**src/rtl/jk_ff_bank.sv**
```systemverilog
// jk_ff_bank: WIDTH independent JK flip-flops sharing one clock, with enable,
// parallel load, synchronous up/down count modes, a saturating change-event
// counter and registered change/wrap pulses.
//
// Ports:
//   clk        rising-edge clock
//   rst        synchronous reset, active-high
//   en         advance enable (load is honoured even when low)
//   mode       00 per-bit JK, 01 count up, 10 count down, 11 hold
//   load       synchronous parallel load of d (beats en and mode)
//   d          parallel load data
//   j, k       per-bit JK inputs, used in mode 00 only
//   clr_cnt    synchronous clear of toggle_cnt (beats an increment)
//   q          register state
//   q_bar      combinational ~q
//   changed    one-cycle pulse, aligned with the q value that differs
//   wrap       one-cycle pulse, aligned with the q value after a wrap
//   toggle_cnt saturating count of cycles in which q changed
module jk_ff_bank #(
    parameter int unsigned     WIDTH     = 4,
    parameter int unsigned     CNT_W     = 8,
    parameter logic [WIDTH-1:0] RESET_VAL = '0
) (
    input  logic             clk,
    input  logic             rst,
    input  logic             en,
    input  logic [1:0]       mode,
    input  logic             load,
    input  logic [WIDTH-1:0] d,
    input  logic [WIDTH-1:0] j,
    input  logic [WIDTH-1:0] k,
    input  logic             clr_cnt,
    output logic [WIDTH-1:0] q,
    output logic [WIDTH-1:0] q_bar,
    output logic             changed,
    output logic             wrap,
    output logic [CNT_W-1:0] toggle_cnt
);

    localparam logic [1:0] ModeJk   = 2'b00;
    localparam logic [1:0] ModeUp   = 2'b01;
    localparam logic [1:0] ModeDown = 2'b10;
    localparam logic [1:0] ModeHold = 2'b11;

    logic [WIDTH-1:0] t_up;
    logic [WIDTH-1:0] t_dn;
    logic [WIDTH-1:0] q_next;
    logic             wrap_next;
    logic             change_next;

    assign q_bar = ~q;

    // Synchronous-counter toggle enables: a cell toggles (J=K=1) when all
    // lower cells are 1 (up) or all lower cells are 0 (down).
    always_comb begin
        t_up    = '0;
        t_dn    = '0;
        t_up[0] = 1'b1;
        t_dn[0] = 1'b1;
        for (int i = 1; i < int'(WIDTH); i++) begin
            t_up[i] = t_up[i-1] & q[i-1];
            t_dn[i] = t_dn[i-1] & ~q[i-1];
        end
    end

    always_comb begin
        q_next    = q;
        wrap_next = 1'b0;
        if (load) begin
            q_next = d;
        end else if (en) begin
            unique case (mode)
                ModeJk: begin
                    for (int i = 0; i < int'(WIDTH); i++) begin
                        unique case ({j[i], k[i]})
                            2'b00:   q_next[i] = q[i];
                            2'b01:   q_next[i] = 1'b0;
                            2'b10:   q_next[i] = 1'b1;
                            default: q_next[i] = ~q[i];
                        endcase
                    end
                end
                ModeUp: begin
                    q_next    = q ^ t_up;
                    wrap_next = &q;
                end
                ModeDown: begin
                    q_next    = q ^ t_dn;
                    wrap_next = ~|q;
                end
                ModeHold: q_next = q;
                default:  q_next = q;
            endcase
        end
    end

    assign change_next = (q_next != q);

    always_ff @(posedge clk) begin
        if (rst) begin
            q          <= RESET_VAL;
            changed    <= 1'b0;
            wrap       <= 1'b0;
            toggle_cnt <= '0;
        end else begin
            q       <= q_next;
            changed <= change_next;
            wrap    <= wrap_next;
            if (clr_cnt) begin
                toggle_cnt <= '0;
            end else if (change_next && (toggle_cnt != {CNT_W{1'b1}})) begin
                toggle_cnt <= toggle_cnt + CNT_W'(1);
            end
        end
    end

endmodule
```
**config.mk**
```make
export PLATFORM = asap7
export DESIGN_NAME = jk_ff_bank
export DESIGN_NICKNAME = d
export VERILOG_FILES = /design/src/rtl/jk_ff_bank.sv
export SDC_FILE = /design/constraint.sdc
export NUM_CORES = 1
export LEC_CHECK = 0
export BUFFER_PORTS_ARGS = -buffer_cell BUFx2_ASAP7_75t_R
export CAP_MARGIN = 20
export CORE_MARGIN = 1.2
export CORE_UTILIZATION = 53
export CORNER = BC
export DETAILED_ROUTE_END_ITERATION = 10
export PLACE_DENSITY = 0.85
export SYNTH_ARGS = -nofsm -noshare
export SYNTH_HDL_FRONTEND = slang
export SYNTH_SLANG_ARGS = --single-unit
```
**constraint.sdc**
```tcl
# times in ps, capacitances in fF
create_clock -name clk -period 290 [get_ports clk]
set_clock_uncertainty 20 [all_clocks]
set_input_delay 14.5 -clock clk [delete_from_list [all_inputs] [get_ports clk]]
set_output_delay 14.5 -clock clk [all_outputs]
set_load 0.5 [all_outputs]
```
# == Word-level counts from Yosys, hierarchy flattened ==
# Index checks and enable logic that the tools add are counted.
# op_classes
n_addsub,1
n_bitwise,12
muxes,8
reduce_logical,11
n_eq_ne,13
# op_table
operator,count
$pmux 4 s4,1
$eq 2x2->1 const B,6
$pmux 1 s3,4
$eq 2x1->1 const B,5
$logic_not 2->1,5
$add 8x1->8 const B,1
$mux 4,2
$ne 8x8->1 const B,1
$xor 4x4->4,2
$not 1->1,5
$and 1x1->1,4
$ne 4x4->1,1
$not 4->4,1
$reduce_and 4->1,1
$reduce_or 4->1,1
$reduce_or 3->1,1
$pmux 1 s2,1
$reduce_or 2->1,1
$logic_and 1x1->1,1
$logic_not 1->1,1
# word_totals
wordCells,49
input_bits,19
regBits,14

# == Logic depth before layout (Yosys ltp) ==
# Gate-level depths: netlist (run 1).
# depth
depth_word,9
depth_mapped,9

# == Worst setup path before layout (run 1) ==
# OpenSTA, ideal clock, no wires.
# synth_timing
path_kind,register to register
start,register q[1]
end,register toggle_cnt[1]
setup_ps,15.2
required_time_ps,254.8
period_less_slack_ps,259.2
path_buffers,1
path_stages_with_launch,10
arrival_ps,224.0
setup_slack_ps,30.8
path_cell_list,DFFHQNx1 -> BUFx12f -> INVx8 -> OA21x2 -> AO32x1 -> AND5x1 -> AO211x2 -> OA31x2 -> AO21x1 -> AND3x2
# synth_between
elab_chain_cells,9
word_cells_on_any_way,13
classes_between,1 x eq/ne; 4 x mux; 7 x bitwise; 1 x reduce/logical
# synth_rtl
element,line,text
from (decl),33,"output logic [WIDTH-1:0] q,"
from (signal assigned),106,q <= q_next;
$not 1->1,"62, 79",
$and 1x1->1 (2 in a row),62,t_dn[i] = t_dn[i-1] & ~q[i-1];
$xor 4x4->4,88,q_next = q ^ t_dn;
$pmux 4 s4,72,unique case (mode)
$mux 4,71,end else if (en) begin
$mux 4,69,if (load) begin
$ne 4x4->1 (*),97,assign change_next = (q_next != q);
$logic_and 1x1->1 (*),111,end else if (change_next && (toggle_cnt != {CNT_W{1'b1}})) begin
to (signal assigned),112,toggle_cnt <= toggle_cnt + CNT_W'(1);
to (decl),37,output logic [CNT_W-1:0] toggle_cnt
# Every way passes the cells marked *; elsewhere a longest branch is shown, timed or not.
# A chain may end at the register's enable or synchronous reset.

# == Worst setup path after layout (run 1) ==
# layout_timing
start,register q[0]
end,register toggle_cnt[1]
# Same word-level chain as after synthesis.

==> results of run 1 <==
==> layer usage <==
| metal | wire length, um | part of all wire, % | vias up |
|---|---|---|---|
| M7 | 0 | 0 | - |
| M6 | 0 | 0 | 0 |
| M5 | 24 | 6.8 | 0 |
| M4 | 30 | 8.5 | 20 |
| M3 | 178 | 50 | 76 |
| M2 | 122 | 34 | 766 |
| M1 | - | - | 613 |
==> layout make-up <==
| type | count | share of cell area [%] |
|---|---|---|
| Clock buffer | 4 | 1.52 |
| Tap cell | 40 | 5.28 |
| Timing Repair Buffer | 55 | 18.5 |
| Inverter | 23 | 5.21 |
| Multi-Input combinational cell | 104 | 51.0 |
| Sequential cell | 14 | 18.5 |
==> power by group through the flow <==
stage               clock network [mW]  logic [mW]  registers (mW)
floorplan                            0      0.0605          0.0814
global placement                     0      0.0689          0.0833
detailed placement                   0      0.0698          0.0835
CTS                             0.0475      0.0752          0.0807
global route                    0.0502      0.0788          0.0809
finish                          0.0470      0.0752          0.0807
==> timing repair <==
| action | in CTS | in global routing |
|---|---|---|
| hold buffers | 17 | 0 |
| endpoints found under the setup margin | 0 | 0 |
| hold endpoints to repair | 12 | 0 |
==> synth_stat cells (all sizes together) <==
| library cell | instances | share of area [%] |
|---|---|---|
| AND2 | 7 | 3.5 |
| AND5 | 2 | 1.3 |
| DFFHQN | 14 | 23 |
| AOI21 | 6 | 4.0 |
| NOR2 | 4 | 2.0 |
| OAI21 | 3 | 2.0 |
| BUF | 9 | 6.4 |
| NAND2 | 17 | 8.8 |
| AO32 | 2 | 1.3 |
| OR3 | 9 | 4.5 |
| OA21 | 5 | 2.9 |
| AO21 | 11 | 5.5 |
| OR2 | 4 | 2.5 |
| OR4 | 2 | 1.2 |
| AO211 | 1 | 1.3 |
| XOR2 | 3 | 2.7 |
| AND4 | 1 | 0.58 |
| OA211 | 7 | 4.6 |
| OA31 | 3 | 3.7 |
| AO221 | 1 | 0.83 |
| AO22 | 1 | 0.74 |
| OA22 | 1 | 0.83 |
| INV | 23 | 6.5 |
| AND3 | 9 | 4.7 |
| AOI211 | 1 | 0.99 |
| OR5 | 1 | 0.66 |
| XNOR2 | 1 | 0.99 |
| NAND3 | 2 | 1.8 |
==> logic make-up after synthesis <==
group	after synthesis	synth area share [%]
AND/OR/NAND/NOR	58	31.5
AO/OA/AOI/OAI	42	28.7
buffers and inverters	32	12.9
flip-flops	14	23.2
XOR/XNOR	4	3.72
==> worst max-delay path: stages, from the launching register on <==
cell and delay, ps:
DFFHQNx1_ASAP7_75t_R 62, NAND2x2_ASAP7_75t_R 21, OA31x2_ASAP7_75t_R 21, AO32x1_ASAP7_75t_R 24
AND3x1_ASAP7_75t_R 20, OA22x2_ASAP7_75t_R 19, OA31x2_ASAP7_75t_R 33, AO21x1_ASAP7_75t_R 18
AND3x2_ASAP7_75t_R 20
==> per-stage QoR <==
| stage | setup WS (ps) | power (mW) | util (%) | hold slack, ps | cells |
|---|---|---|---|---|---|
| 4_1_cts | 23.0 | 0.203 | 71.5 | 0.218 | 240 |
| 5_1_grt | 15.5 | 0.210 | 71.5 | 0.103 | 240 |
| 3_5_place_dp | 19.8 | 0.153 | 66.4 | 9.35 | 219 |
| 2_1_floorplan | 30.8 | 0.142 | - | -1.07 | 150 |
| 3_3_place_gp | 22.5 | 0.152 | 66.4 | 9.02 | 219 |
| 6_report | 21.4 | 0.203 | 71.5 | 0.729 | 240 |
==> worst min-delay path by stage <==
stage	start	endpoint	slack (ps)	depth (start not counted)
finish	en	wrap	0.7	3
global route	en	wrap	0.1	3
CTS	en	wrap	0.2	3
detailed placement	rst	q[2]	9	2
global placement	rst	q[2]	9	2
floorplan	d[3]	q[3]	-1	2
==> state kept, by name, summed over array words and instances, names as in the netlist <==
| signal | count |
|---|---|
| changed | 1 |
| q | 4 |
| toggle_cnt | 8 |
| wrap | 1 |
==> out/qor.log, run 1 <==
qor: sta.fin_crit_sh 92.6%
qor: global_route.maximum_number_of_pins_on_one_net_before_global_route_repair 13
qor: global_route.grt_first_pass_wirelength 600 um
qor: cts.post_cts_sizing 0
qor: floorplanning.die_height 8.17 um
qor: cts.cts_sinks 14
qor: sta.maxSlewHeadroom 79.0%
qor: route.routedWlPerCell 1.48 um
qor: global_route.globalRoutem3Util 14.4%
qor: outcome.status complete, no violations
qor: synth.synth-seq-cells 14
qor: worst_setup_path.ff2ff_path_depth 8
qor: placed_design.port_buffers 36
qor: sta.rsz0062_at_grt false
qor: route.detail-route-antenna-nets 0
qor: route.drt-total-wl 355 um
qor: global_route.m4_usage 2.15%
qor: worst_hold_path.min_path_type primary input to flip-flop
qor: layout.cell_area_after_layout 22.1 um2
qor: worst_setup_path.setup.worst_path.class flip-flop to flip-flop
qor: power_and_ir_drop.sequentialPowerShare 39.8%
qor: global_route.vias_in_the_first_global_route 1462
qor: power_and_ir_drop.p_int 0.138 mW
qor: route.drc 0
qor: synth.yosysWarnings 1
qor: cts.numCtsBuffers 3
qor: global_route.grt_use_total 6.65%
qor: layout.multiInputGateArea 11.3 um2
qor: worst_setup_path.worst_r2r_endpoint toggle_cnt[1]
qor: layout.total_inserted_antenna_cells 0
qor: floorplanning.design.die.area 66.7 um2
qor: cts.root_driver BUFx2_ASAP7_75t_R
qor: placed_design.post-dp-hpwl 285 um
qor: route.drt_iter0_drc 22
qor: route.vias 1475
qor: power_and_ir_drop.worst_ir_drop_vdd 0.00631 V
qor: layout.sequential_cell_area 4.08 um2
qor: layout.drive_gt1_share 48.5%
qor: sta.totalNegativeSetupSlack 0 ps
qor: layout.layout_commonest_cell BUFx2_ASAP7_75t_R
qor: synth.ys_seq_area_share 23.2%
qor: sta.timing_worst_slew_pin_value 67.3 ps
qor: cts.clockBufferDepth 2
qor: synth.syn-cell-area 17.6 um2
qor: power_and_ir_drop.power.leakage 13.9 nW
qor: cts.postCtsSetupBuffers 0
qor: synth.synthesis.instances 150
qor: sta.report.final.slew_viol_count 0
qor: sta.max_clock_freq 3720 MHz
qor: sta.timing.final.hold_violations 0
qor: cts.h-tree-depth 1
qor: power_and_ir_drop.power_density 9180 nW/um2
qor: floorplanning.die_w 8.17 um
qor: worst_setup_path.crit_path_end toggle_cnt[1]
qor: cts.insertion_delay 31 ps
qor: layout.area.growth.synth_to_final 25.4%
qor: layout.nets 220
qor: global_route.grt.busiest_layer M3
qor: sta.final.min_clock_period 269 ps
qor: synth.synth_fp_nets 169
qor: cts.tritoncts_clock_tree built
qor: route.avgViaCountPerCell 6.15
qor: flow_run.max_cap_viols 0
qor: placed_design.placedInstanceArea 20.5 um2
qor: layout.layout.cells.most_common_list 56 x BUFx2_ASAP7_75t_R, 21 x INVx1_ASAP7_75t_R, 16 x NAND2x1_ASAP7_75t_R
qor: worst_setup_path.r2r-start q[0]
qor: power_and_ir_drop.switching_share 32.1%
qor: worst_setup_path.endpoint_kind flip-flop
qor: floorplanning.coreArea 30.9 um2
qor: route.1st_pass_router_iterations 4
qor: global_route.grt_overflow 0
qor: layout.filler_cell_count_in_the_final_layout 163
qor: worst_setup_path.worst-endpoint-required 294 ps
qor: power_and_ir_drop.total_switching_power 0.0651 mW
qor: synth.yosys.cell_types.count 38
qor: power_and_ir_drop.p_comb_share 37.1%
qor: floorplanning.floorplan.initialDensity 57.0%
qor: worst_setup_path.arrival 273 ps
qor: sta.finalSetupViolCount 0
qor: cts.clk_transition_reported_paths 20 ps
qor: floorplanning.io_pins 37
qor: power_and_ir_drop.p_clk_share 23.1%
qor: worst_setup_path.path_max_fanout 9
qor: floorplanning.placementRows 20
qor: synth.post_synth.cell_area_avg 0.118 um2
qor: worst_setup_path.worstSetupStartpointType flip-flop
qor: global_route.grt_util_m2 12.7%
qor: placed_design.gpl.final_weighted_congestion 0.468
qor: worst_setup_path.regToRegSetupSlack 21 ps
qor: worst_setup_path.critPathLaunch q[0]
Note: power is estimated with default switching activity, not from simulation.
==> inputs of run 2 (changes only) <==
--- a/config.mk
+++ b/config.mk
@@ -11,7 +11,7 @@
 export CORE_UTILIZATION = 53
 export CORNER = BC
 export DETAILED_ROUTE_END_ITERATION = 10
-export PLACE_DENSITY = 0.85
+export PLACE_DENSITY_LB_ADDON = 0.2
 export SYNTH_ARGS = -nofsm -noshare
 export SYNTH_HDL_FRONTEND = slang
 export SYNTH_SLANG_ARGS = --single-unit
==> run 2 against run 1 <==
First-iteration DRC count grew to 2.8 times the previous value. Cell count decreased by 0.42%. Global-route usage up 0.30 points. Register-to-register slack better by 5 ps. Power shrank 5.2%. Critical path type unchanged. Largest cell class unchanged. Largest power group unchanged.
==> out/qor.log, run 2 (same netlist as run 1, synthesis figures left out) <==
qor: worst_setup_path.ff2ff_path_depth 9 [was 8]
qor: route.vias 1489 [was 1475]
qor: power_and_ir_drop.p_clk_share 18.7% [was 23.1%]
qor: sta.maxSlewHeadroom 77.3% [was 79.0%]
qor: floorplanning.design.die.area 66.7 um2 [unchanged]
qor: worst_setup_path.cp_cell_instances BUFx3 > INVx4 > OA21x2 > AO32x1 > AND5x1 > AO211x2 > OA31x2 > AO21x1 > AND3x2 [was NAND2x2 > OA31x2 > AO32x1 > AND3x1 > OA22x2 > OA31x2 > AO21x1 > AND3x2]
qor: layout.drive_gt1_share 48.2% [was 48.5%]
qor: sta.timing_worst_slew_pin_value 72.5 ps [was 67.3 ps]
qor: worst_setup_path.path_max_fanout 10 [was 9]
qor: route.drt_iter0_drc 62 [was 22]
qor: route.detail-route-antenna-nets 0 [unchanged]
qor: worst_setup_path.worst-endpoint-required 294 ps [about the same]
qor: outcome.status complete, no violations [unchanged]
qor: sta.rsz0062_at_grt false [unchanged]
qor: global_route.grt_first_pass_wirelength 620 um [was 600 um]
qor: floorplanning.die_w 8.17 um [unchanged]
qor: global_route.grt_overflow 0 [unchanged]
qor: worst_setup_path.endpoint_kind flip-flop [unchanged]
qor: power_and_ir_drop.power_density 8750 nW/um2 [was 9180 nW/um2]
qor: sta.report.final.slew_viol_count 0 [unchanged]
qor: global_route.grt.busiest_layer M2 [was M3]
qor: floorplanning.die_height 8.17 um [unchanged]
qor: global_route.m4_usage 2.15% [unchanged]
qor: route.routedWlPerCell 1.51 um [was 1.48 um]
qor: sta.final.min_clock_period 263 ps [was 269 ps]
qor: route.drt-total-wl 362 um [was 355 um]
qor: placed_design.port_buffers 36 [unchanged]
qor: floorplanning.floorplan.initialDensity 57.0% [unchanged]
qor: layout.reg_top3 toggle_cnt: 8 flops, q: 4 flops [unchanged]
qor: cts.numCtsBuffers 3 [unchanged]
qor: worst_setup_path.r2r-start q[0] [unchanged]
qor: power_and_ir_drop.worst_ir_drop_vdd 0.00475 V [was 0.00631 V]
qor: worst_setup_path.regToRegSetupSlack 27 ps [was 21 ps]
qor: global_route.globalRoutem3Util 13.3% [was 14.4%]
qor: power_and_ir_drop.p_int 0.130 mW [was 0.138 mW]
qor: sta.totalNegativeSetupSlack 0 ps [unchanged]
qor: layout.fin_util 71.1% [was 71.5%]
qor: cts.root_driver BUFx2_ASAP7_75t_R [unchanged]
qor: floorplanning.io_pins 37 [unchanged]
qor: power_and_ir_drop.p_comb_share 40.0% [was 37.1%]
qor: cts.clockBufferDepth 2 [unchanged]
qor: cts.cts_sinks 14 [unchanged]
qor: route.1st_pass_router_iterations 3 [was 4]
qor: power_and_ir_drop.total_switching_power 0.0626 mW [was 0.0651 mW]
qor: layout.top_register toggle_cnt [unchanged]
qor: worst_setup_path.crit_path_end toggle_cnt[1] [unchanged]
qor: placed_design.post-dp-hpwl 291 um [was 285 um]
qor: worst_setup_path.worst_r2r_endpoint toggle_cnt[1] [unchanged]
qor: global_route.grt_util_m2 15.4% [was 12.7%]
qor: sta.finalSetupViolCount 0 [unchanged]
qor: cts.h-tree-depth 1 [unchanged]
qor: sta.timing.final.hold_violations 0 [unchanged]
qor: global_route.maximum_number_of_pins_on_one_net_before_global_route_repair 13 [unchanged]
qor: layout.total_inserted_antenna_cells 0 [unchanged]
qor: cts.tritoncts_clock_tree built [unchanged]
qor: worst_setup_path.arrival 267 ps [was 273 ps]
qor: route.avgViaCountPerCell 6.23 [was 6.15]
qor: layout.nets 220 [unchanged]
qor: layout.area.growth.synth_to_final 24.7% [was 25.4%]
qor: layout.largest_reg_flops 8 [unchanged]
qor: layout.layout_commonest_cell BUFx2_ASAP7_75t_R [unchanged]
qor: sta.fin_crit_sh 90.8% [was 92.6%]
qor: floorplanning.placementRows 20 [unchanged]
qor: placed_design.gpl.final_weighted_congestion 0.484 [was 0.468]
qor: worst_setup_path.critPathLaunch q[0] [unchanged]
qor: sta.hold_slack 1.40 ps [was 0.729 ps]
qor: power_and_ir_drop.switching_share 32.6% [was 32.1%]
qor: floorplanning.coreArea 30.9 um2 [unchanged]
qor: global_route.vias_in_the_first_global_route 1455 [was 1462]
qor: cts.insertion_delay 31 ps [about the same]
qor: worst_setup_path.crit_slowest_cell DFFHQNx1_ASAP7_75t_R [unchanged]
qor: cts.postCtsSetupBuffers 0 [unchanged]
qor: worst_setup_path.setup.worst_path.class flip-flop to flip-flop [unchanged]
qor: global_route.grt_use_total 6.95% [was 6.65%]
qor: sta.max_clock_freq 3800 MHz [was 3720 MHz]
qor: cts.clk_transition_reported_paths 17 ps [was 20 ps]
qor: power_and_ir_drop.sequentialPowerShare 41.3% [was 39.8%]
qor: layout.filler_cell_count_in_the_final_layout 185 [was 163]
qor: worst_setup_path.worstSetupStartpointType flip-flop [unchanged]
qor: route.drc 0 [unchanged]
qor: worst_setup_path.slowest_delay 36 ps [was 62 ps]
qor: worst_hold_path.min_path_type primary input to flip-flop [unchanged]
qor: power_and_ir_drop.power.leakage 13.8 nW [was 13.9 nW]
qor: flow_run.max_cap_viols 0 [unchanged]
qor: layout.layout.cells.most_common_list 56 x BUFx2_ASAP7_75t_R, 21 x INVx1_ASAP7_75t_R, 16 x NAND2x1_ASAP7_75t_R [unchanged]
==> run 2: layout make-up <==
type / instances / area [um2] / share of cell area [%]
flip-flops and latches: 14 / 4.08 / 18.6
well taps: 40 / 1.17 / 5.31
repair buffers: 55 / 4.10 / 18.6
multi-input cells: 104 / 11.3 / 51.3
inverters: 23 / 1.15 / 5.24
clock buffers: 3 / 0.219 / 0.995
==> run 2: layer usage <==
metal	up-vias	routed length, um
M1	611	-
M2	767	139
M3	91	170
M4	20	33
M5	0	19
M6	0	0
M7	-	0
==> run 2: power by group through the flow <==
stage | Clock (mW) | Combinational (mW) | Sequential [mW]
floorplan | 0 | 0.0605 | 0.0814
global placement | 0 | 0.0704 | 0.0820
detailed placement | 0 | 0.0715 | 0.0821
CTS | 0.0368 | 0.0769 | 0.0795
global route | 0.0390 | 0.0805 | 0.0797
finish | 0.0360 | 0.0768 | 0.0795
==> run 2: metrics by stage <==
stage	area [um2]	instances	total power, mW	setup WS (ps)
6_report	22.0	239	0.192	26.8
5_1_grt	22.0	239	0.199	19.6
4_1_cts	22.0	239	0.193	29.0
3_5_place_dp	20.5	219	0.154	24.2
3_3_place_gp	20.5	219	0.152	27.9
2_1_floorplan	17.6	150	0.142	30.8
==> run 2: what timing repair did <==
action,CTS,global route
hold endpoints to repair,12,0
setup endpoints to repair,0,0
hold buffers,17,0
gates resized for setup,0,0
==> run 2: how the worst min path moves through the flow <==
stage	slack, ps	from	depth (start not counted)	to
after floorplan	-1	d[3]	2	q[3]
after detailed placement	10	rst	2	q[3]
final	1	en	3	wrap
after CTS	0.8	en	3	wrap
after global routing	0.5	en	3	wrap
after global placement	9	rst	2	q[3]
==> run 2: critical path: cells and delay by family (launching register included) <==
| family | cells | cell delay (ps) |
|---|---|---|
| compound gates | 5 | 110 |
| flops | 1 | 36 |
| simple gates | 2 | 52 |
| buf+inv | 2 | 33 |
==> inputs of run 3 (changes only) <==
--- a/config.mk
+++ b/config.mk
@@ -5,10 +5,11 @@
 export SDC_FILE = /design/constraint.sdc
 export NUM_CORES = 1
 export LEC_CHECK = 0
+export ABC_AREA = 1
 export BUFFER_PORTS_ARGS = -buffer_cell BUFx2_ASAP7_75t_R
 export CAP_MARGIN = 20
 export CORE_MARGIN = 1.2
-export CORE_UTILIZATION = 53
+export CORE_UTILIZATION = 55
 export CORNER = BC
 export DETAILED_ROUTE_END_ITERATION = 10
 export PLACE_DENSITY_LB_ADDON = 0.2
==> run 3 against run 2 <==
Worst hold slack improved by 1.4 ps. Non-clock buffer count decreased by 9. Clock-buffer cell count unchanged. Critical endpoint is now toggle_cnt[0]. Power increased by 3.2%. First-iteration DRC count decreased by 92%. Critical path type unchanged. Sequential power increased by 2%. Cell area increased by 8.0%. Critical path depth increased by 3. Cell count increased by 6.7%. Via count decreased by 3.7%. Utilization decreased by 0.61 points.
==> out/qor.log, run 3 <==
qor: outcome.status complete, no violations [unchanged]
qor: route.drt-total-wl 369 um [was 362 um]
qor: floorplanning.die_w 8.41 um [was 8.17 um]
qor: route.routedWlPerCell 1.45 um [was 1.51 um]
qor: floorplanning.placementRows 21 [was 20]
qor: sta.totalNegativeSetupSlack 0 ps [unchanged]
qor: synth.synth_fp_nets 190 [was 169]
qor: route.drc 0 [unchanged]
qor: synth.async_set_reset_flop_share_out_of_synthesis 0% [unchanged]
qor: route.vias 1434 [was 1489]
qor: sta.maxSlewHeadroom 78.4% [was 77.3%]
qor: sta.report.final.slew_viol_count 0 [unchanged]
qor: power_and_ir_drop.power_density 8350 nW/um2 [was 8750 nW/um2]
qor: cts.h-tree-depth 1 [unchanged]
qor: sta.rsz0062_at_grt false [unchanged]
qor: flow_run.max_cap_viols 0 [unchanged]
qor: sta.max_clock_freq 3720 MHz [was 3800 MHz]
qor: power_and_ir_drop.p_comb_share 41.0% [was 40.0%]
qor: synth.yosysWarnings 1 [unchanged]
qor: route.detail-route-antenna-nets 0 [unchanged]
qor: layout.total_inserted_antenna_cells 0 [unchanged]
qor: worst_setup_path.worst-endpoint-required 294 ps [about the same]
qor: placed_design.place_inst 245 [was 219]
qor: worst_setup_path.endpoint_kind flip-flop [unchanged]
qor: synth.leading_cell_types_by_count_after_synthesis 31 x NAND2x1_ASAP7_75t_R, 19 x AOI21x1_ASAP7_75t_R, 19 x INVx1_ASAP7_75t_R, 18 x NOR2x1_ASAP7_75t_R, 17 x OAI21x1_ASAP7_75t_R [was 21 x INVx1_ASAP7_75t_R, 16 x NAND2x1_ASAP7_75t_R, 14 x DFFHQNx1_ASAP7_75t_R, 11 x AO21x1_ASAP7_75t_R, 8 x OR3x1_ASAP7_75t_R]
qor: placed_design.gpl.final_weighted_congestion 0.496 [was 0.484]
qor: sta.setup_ws 21.1 ps [was 26.8 ps]
qor: synth.syn-cell-area 19.8 um2 [was 17.6 um2]
qor: floorplanning.floorplan.initialDensity 58.9% [was 57.0%]
qor: synth.synth.area.top_cells DFFHQNx1_ASAP7_75t_R 21%, NAND2x1_ASAP7_75t_R 14%, AOI21x1_ASAP7_75t_R 11% [was DFFHQNx1_ASAP7_75t_R 23%, NAND2x1_ASAP7_75t_R 7.9%, AO21x1_ASAP7_75t_R 5.5%]
qor: worst_hold_path.min_path_type primary input to flip-flop [unchanged]
qor: placed_design.pre_cts_slack 27.0 ps [was 24.2 ps]
qor: sta.timing.final.hold_violations 0 [unchanged]
qor: worst_setup_path.arrival 273 ps [was 267 ps]
qor: sta.finalSetupViolCount 0 [unchanged]
qor: floorplanning.io_pins 37 [unchanged]
qor: power_and_ir_drop.p_clk_share 18.3% [was 18.7%]
qor: sta.fin_crit_sh 92.7% [was 90.8%]
qor: synth.ys_seq_area_share 20.6% [was 23.2%]
qor: layout.layout.cells.most_common_list 46 x BUFx2_ASAP7_75t_R, 31 x NAND2x1_ASAP7_75t_R, 19 x INVx1_ASAP7_75t_R, 19 x AOI21x1_ASAP7_75t_R, 18 x NOR2x1_ASAP7_75t_R [was 56 x BUFx2_ASAP7_75t_R, 21 x INVx1_ASAP7_75t_R, 16 x NAND2x1_ASAP7_75t_R]
qor: worst_setup_path.setup.worst_path.class flip-flop to flip-flop [unchanged]
qor: power_and_ir_drop.sequentialPowerShare 40.7% [was 41.3%]
qor: global_route.vias_in_the_first_global_route 1500 [was 1455]
qor: layout.nets 234 [was 220]
qor: worst_setup_path.worstSetupStartpointType flip-flop [unchanged]
qor: global_route.grt_overflow 0 [unchanged]
qor: power_and_ir_drop.power.leakage 14.5 nW [was 13.8 nW]
qor: sta.final.min_clock_period 269 ps [was 263 ps]
qor: route.drt_iter0_drc 5 [was 62]
qor: global_route.maximum_number_of_pins_on_one_net_before_global_route_repair 10 [was 13]
qor: floorplanning.coreArea 33.7 um2 [was 30.9 um2]
qor: global_route.grt_first_pass_wirelength 628 um [was 620 um]
qor: cts.clk_transition_reported_paths 18 ps [was 17 ps]
qor: cts.postCtsSetupBuffers 0 [unchanged]
qor: layout.area.growth.synth_to_final 19.7% [was 24.7%]
qor: placed_design.post-dp-hpwl 320 um [was 291 um]
qor: layout.reg_top3 toggle_cnt: 8 flops, q: 4 flops [unchanged]
qor: cts.numCtsBuffers 3 [unchanged]
qor: synth.synth_top_area_share 20.6% [was 23.2%]
qor: power_and_ir_drop.switching_share 37.3% [was 32.6%]
qor: layout.largest_reg_flops 8 [unchanged]
qor: cts.root_driver BUFx2_ASAP7_75t_R [unchanged]
qor: power_and_ir_drop.total_switching_power 0.0740 mW [was 0.0626 mW]
qor: synth.dominantRegCellSynth DFFHQNx1_ASAP7_75t_R [unchanged]
qor: sta.timing_worst_slew_pin_value 69.0 ps [was 72.5 ps]
qor: synth.yosys.cell_types.count 23 [was 38]
qor: synth.synth-seq-cells 14 [unchanged]
qor: cts.clockBufferDepth 2 [unchanged]
qor: worst_setup_path.path_max_fanout 7 [was 10]
qor: global_route.grt_use_total 6.90% [was 6.95%]
qor: layout.filler_cell_count_in_the_final_layout 179 [was 185]
qor: synth.post_synth.cell_area_avg 0.116 um2 [was 0.118 um2]
qor: sta.hold_slack 2.80 ps [was 1.40 ps]
qor: power_and_ir_drop.worst_ir_drop_vdd 0.00249 V [was 0.00475 V]
qor: route.1st_pass_router_iterations 2 [was 3]
qor: synth.yosys.cell_count.top_type NAND2x1_ASAP7_75t_R [was INVx1_ASAP7_75t_R]
qor: floorplanning.die_height 8.41 um [was 8.17 um]
qor: layout.top_register toggle_cnt [unchanged]
qor: layout.drive_gt1_share 38.0% [was 48.2%]
qor: cts.tritoncts_clock_tree built [unchanged]
qor: layout.layout_commonest_cell BUFx2_ASAP7_75t_R [unchanged]
qor: layout.non_filler_cells_final 255 [was 239]
qor: power_and_ir_drop.p_int 0.124 mW [was 0.130 mW]
qor: cts.post_cts_sizing 0 [unchanged]
qor: cts.insertion_delay 31 ps [about the same]
qor: floorplanning.design.die.area 70.7 um2 [was 66.7 um2]
qor: cts.cts.hold.buffers_added 7 [was 17]
qor: cts.cts_sinks 14 [unchanged]
qor: synth.synthesis.instances 171 [was 150]
qor: synth.synth_top_area_cell DFFHQNx1_ASAP7_75t_R [unchanged]
qor: placed_design.port_buffers 36 [unchanged]
qor: route.avgViaCountPerCell 5.62 [was 6.23]
[run 3: cell type report]
class | count | area (um2) | area share (%)
multi-input cells | 123 | 13.3 | 56.2
flip-flops and latches | 14 | 4.08 | 17.2
repair buffers | 46 | 3.46 | 14.5
inverters | 27 | 1.43 | 6.02
well taps | 42 | 1.22 | 5.16
clock buffers | 3 | 0.219 | 0.921
[run 3: per-layer routing]
layer / routed length (um) / global-route usage, %
M2: 140 / 14.1
M4: 38 / 3.52
M3: 173 / 14.1
M7: 0 / 0
M6: 0 / 0
M5: 16 / 1.80
[run 3: path summary, 6_finish.rpt]
| path | start | endpoint | slack [ps] | cells past startpoint |
|---|---|---|---|---|
| worst max-delay path | q[1] | toggle_cnt[0] | 21 | 12 |
| worst min-delay path | en | wrap | 3 | 3 |
| worst max register to register | q[1] | toggle_cnt[0] | 21 | 12 |
| worst min register to register | toggle_cnt[7] | toggle_cnt[7] | 17 | 1 |
[run 3: logic make-up (layout without fill, tap and decap cells)]
family	Yosys count	count (layout)	synth area share [%]
DFF	14	14	20.6
AOI/OAI and AO/OA	43	43	24.4
and+or+nand+nor	70	70	34.6
buffers and inverters	34	76	12.2
xor gates and xnor gates	10	10	8.23
[run 3: stage by stage]
stage	total power, mW	utilization (%)	instance area (um2)
6_report	0.198	70.5	23.8
3_5_place_dp	0.163	68.4	23.0
2_1_floorplan	0.150	-	19.8
4_1_cts	0.200	70.5	23.8
5_1_grt	0.206	70.5	23.8
3_3_place_gp	0.162	68.4	23.0
[run 3: critical path, cell delays in order (launching register included)]
cell and delay (ps):
DFFHQNx1_ASAP7_75t_R 66, NAND2x2_ASAP7_75t_R 18, NOR2x2_ASAP7_75t_R 12, NAND2x2_ASAP7_75t_R 10, NAND2x1_ASAP7_75t_R 10, AOI21x1_ASAP7_75t_R 9, AOI21x1_ASAP7_75t_R 12, OAI21x1_ASAP7_75t_R 15
XOR2x1_ASAP7_75t_R 22, OAI21x1_ASAP7_75t_R 31, OAI21x1_ASAP7_75t_R 11, BUFx2_ASAP7_75t_R 16, NOR2x1_ASAP7_75t_R 6
[run 3: power by group through the flow]
stage	Sequential [mW]	Clock, mW	Combinational [mW]
global placement	0.0832	0	0.0786
detailed placement	0.0833	0	0.0794
floorplan	0.0805	0	0.0698
CTS	0.0808	0.0373	0.0819
global route	0.0809	0.0389	0.0858
finish	0.0808	0.0363	0.0813
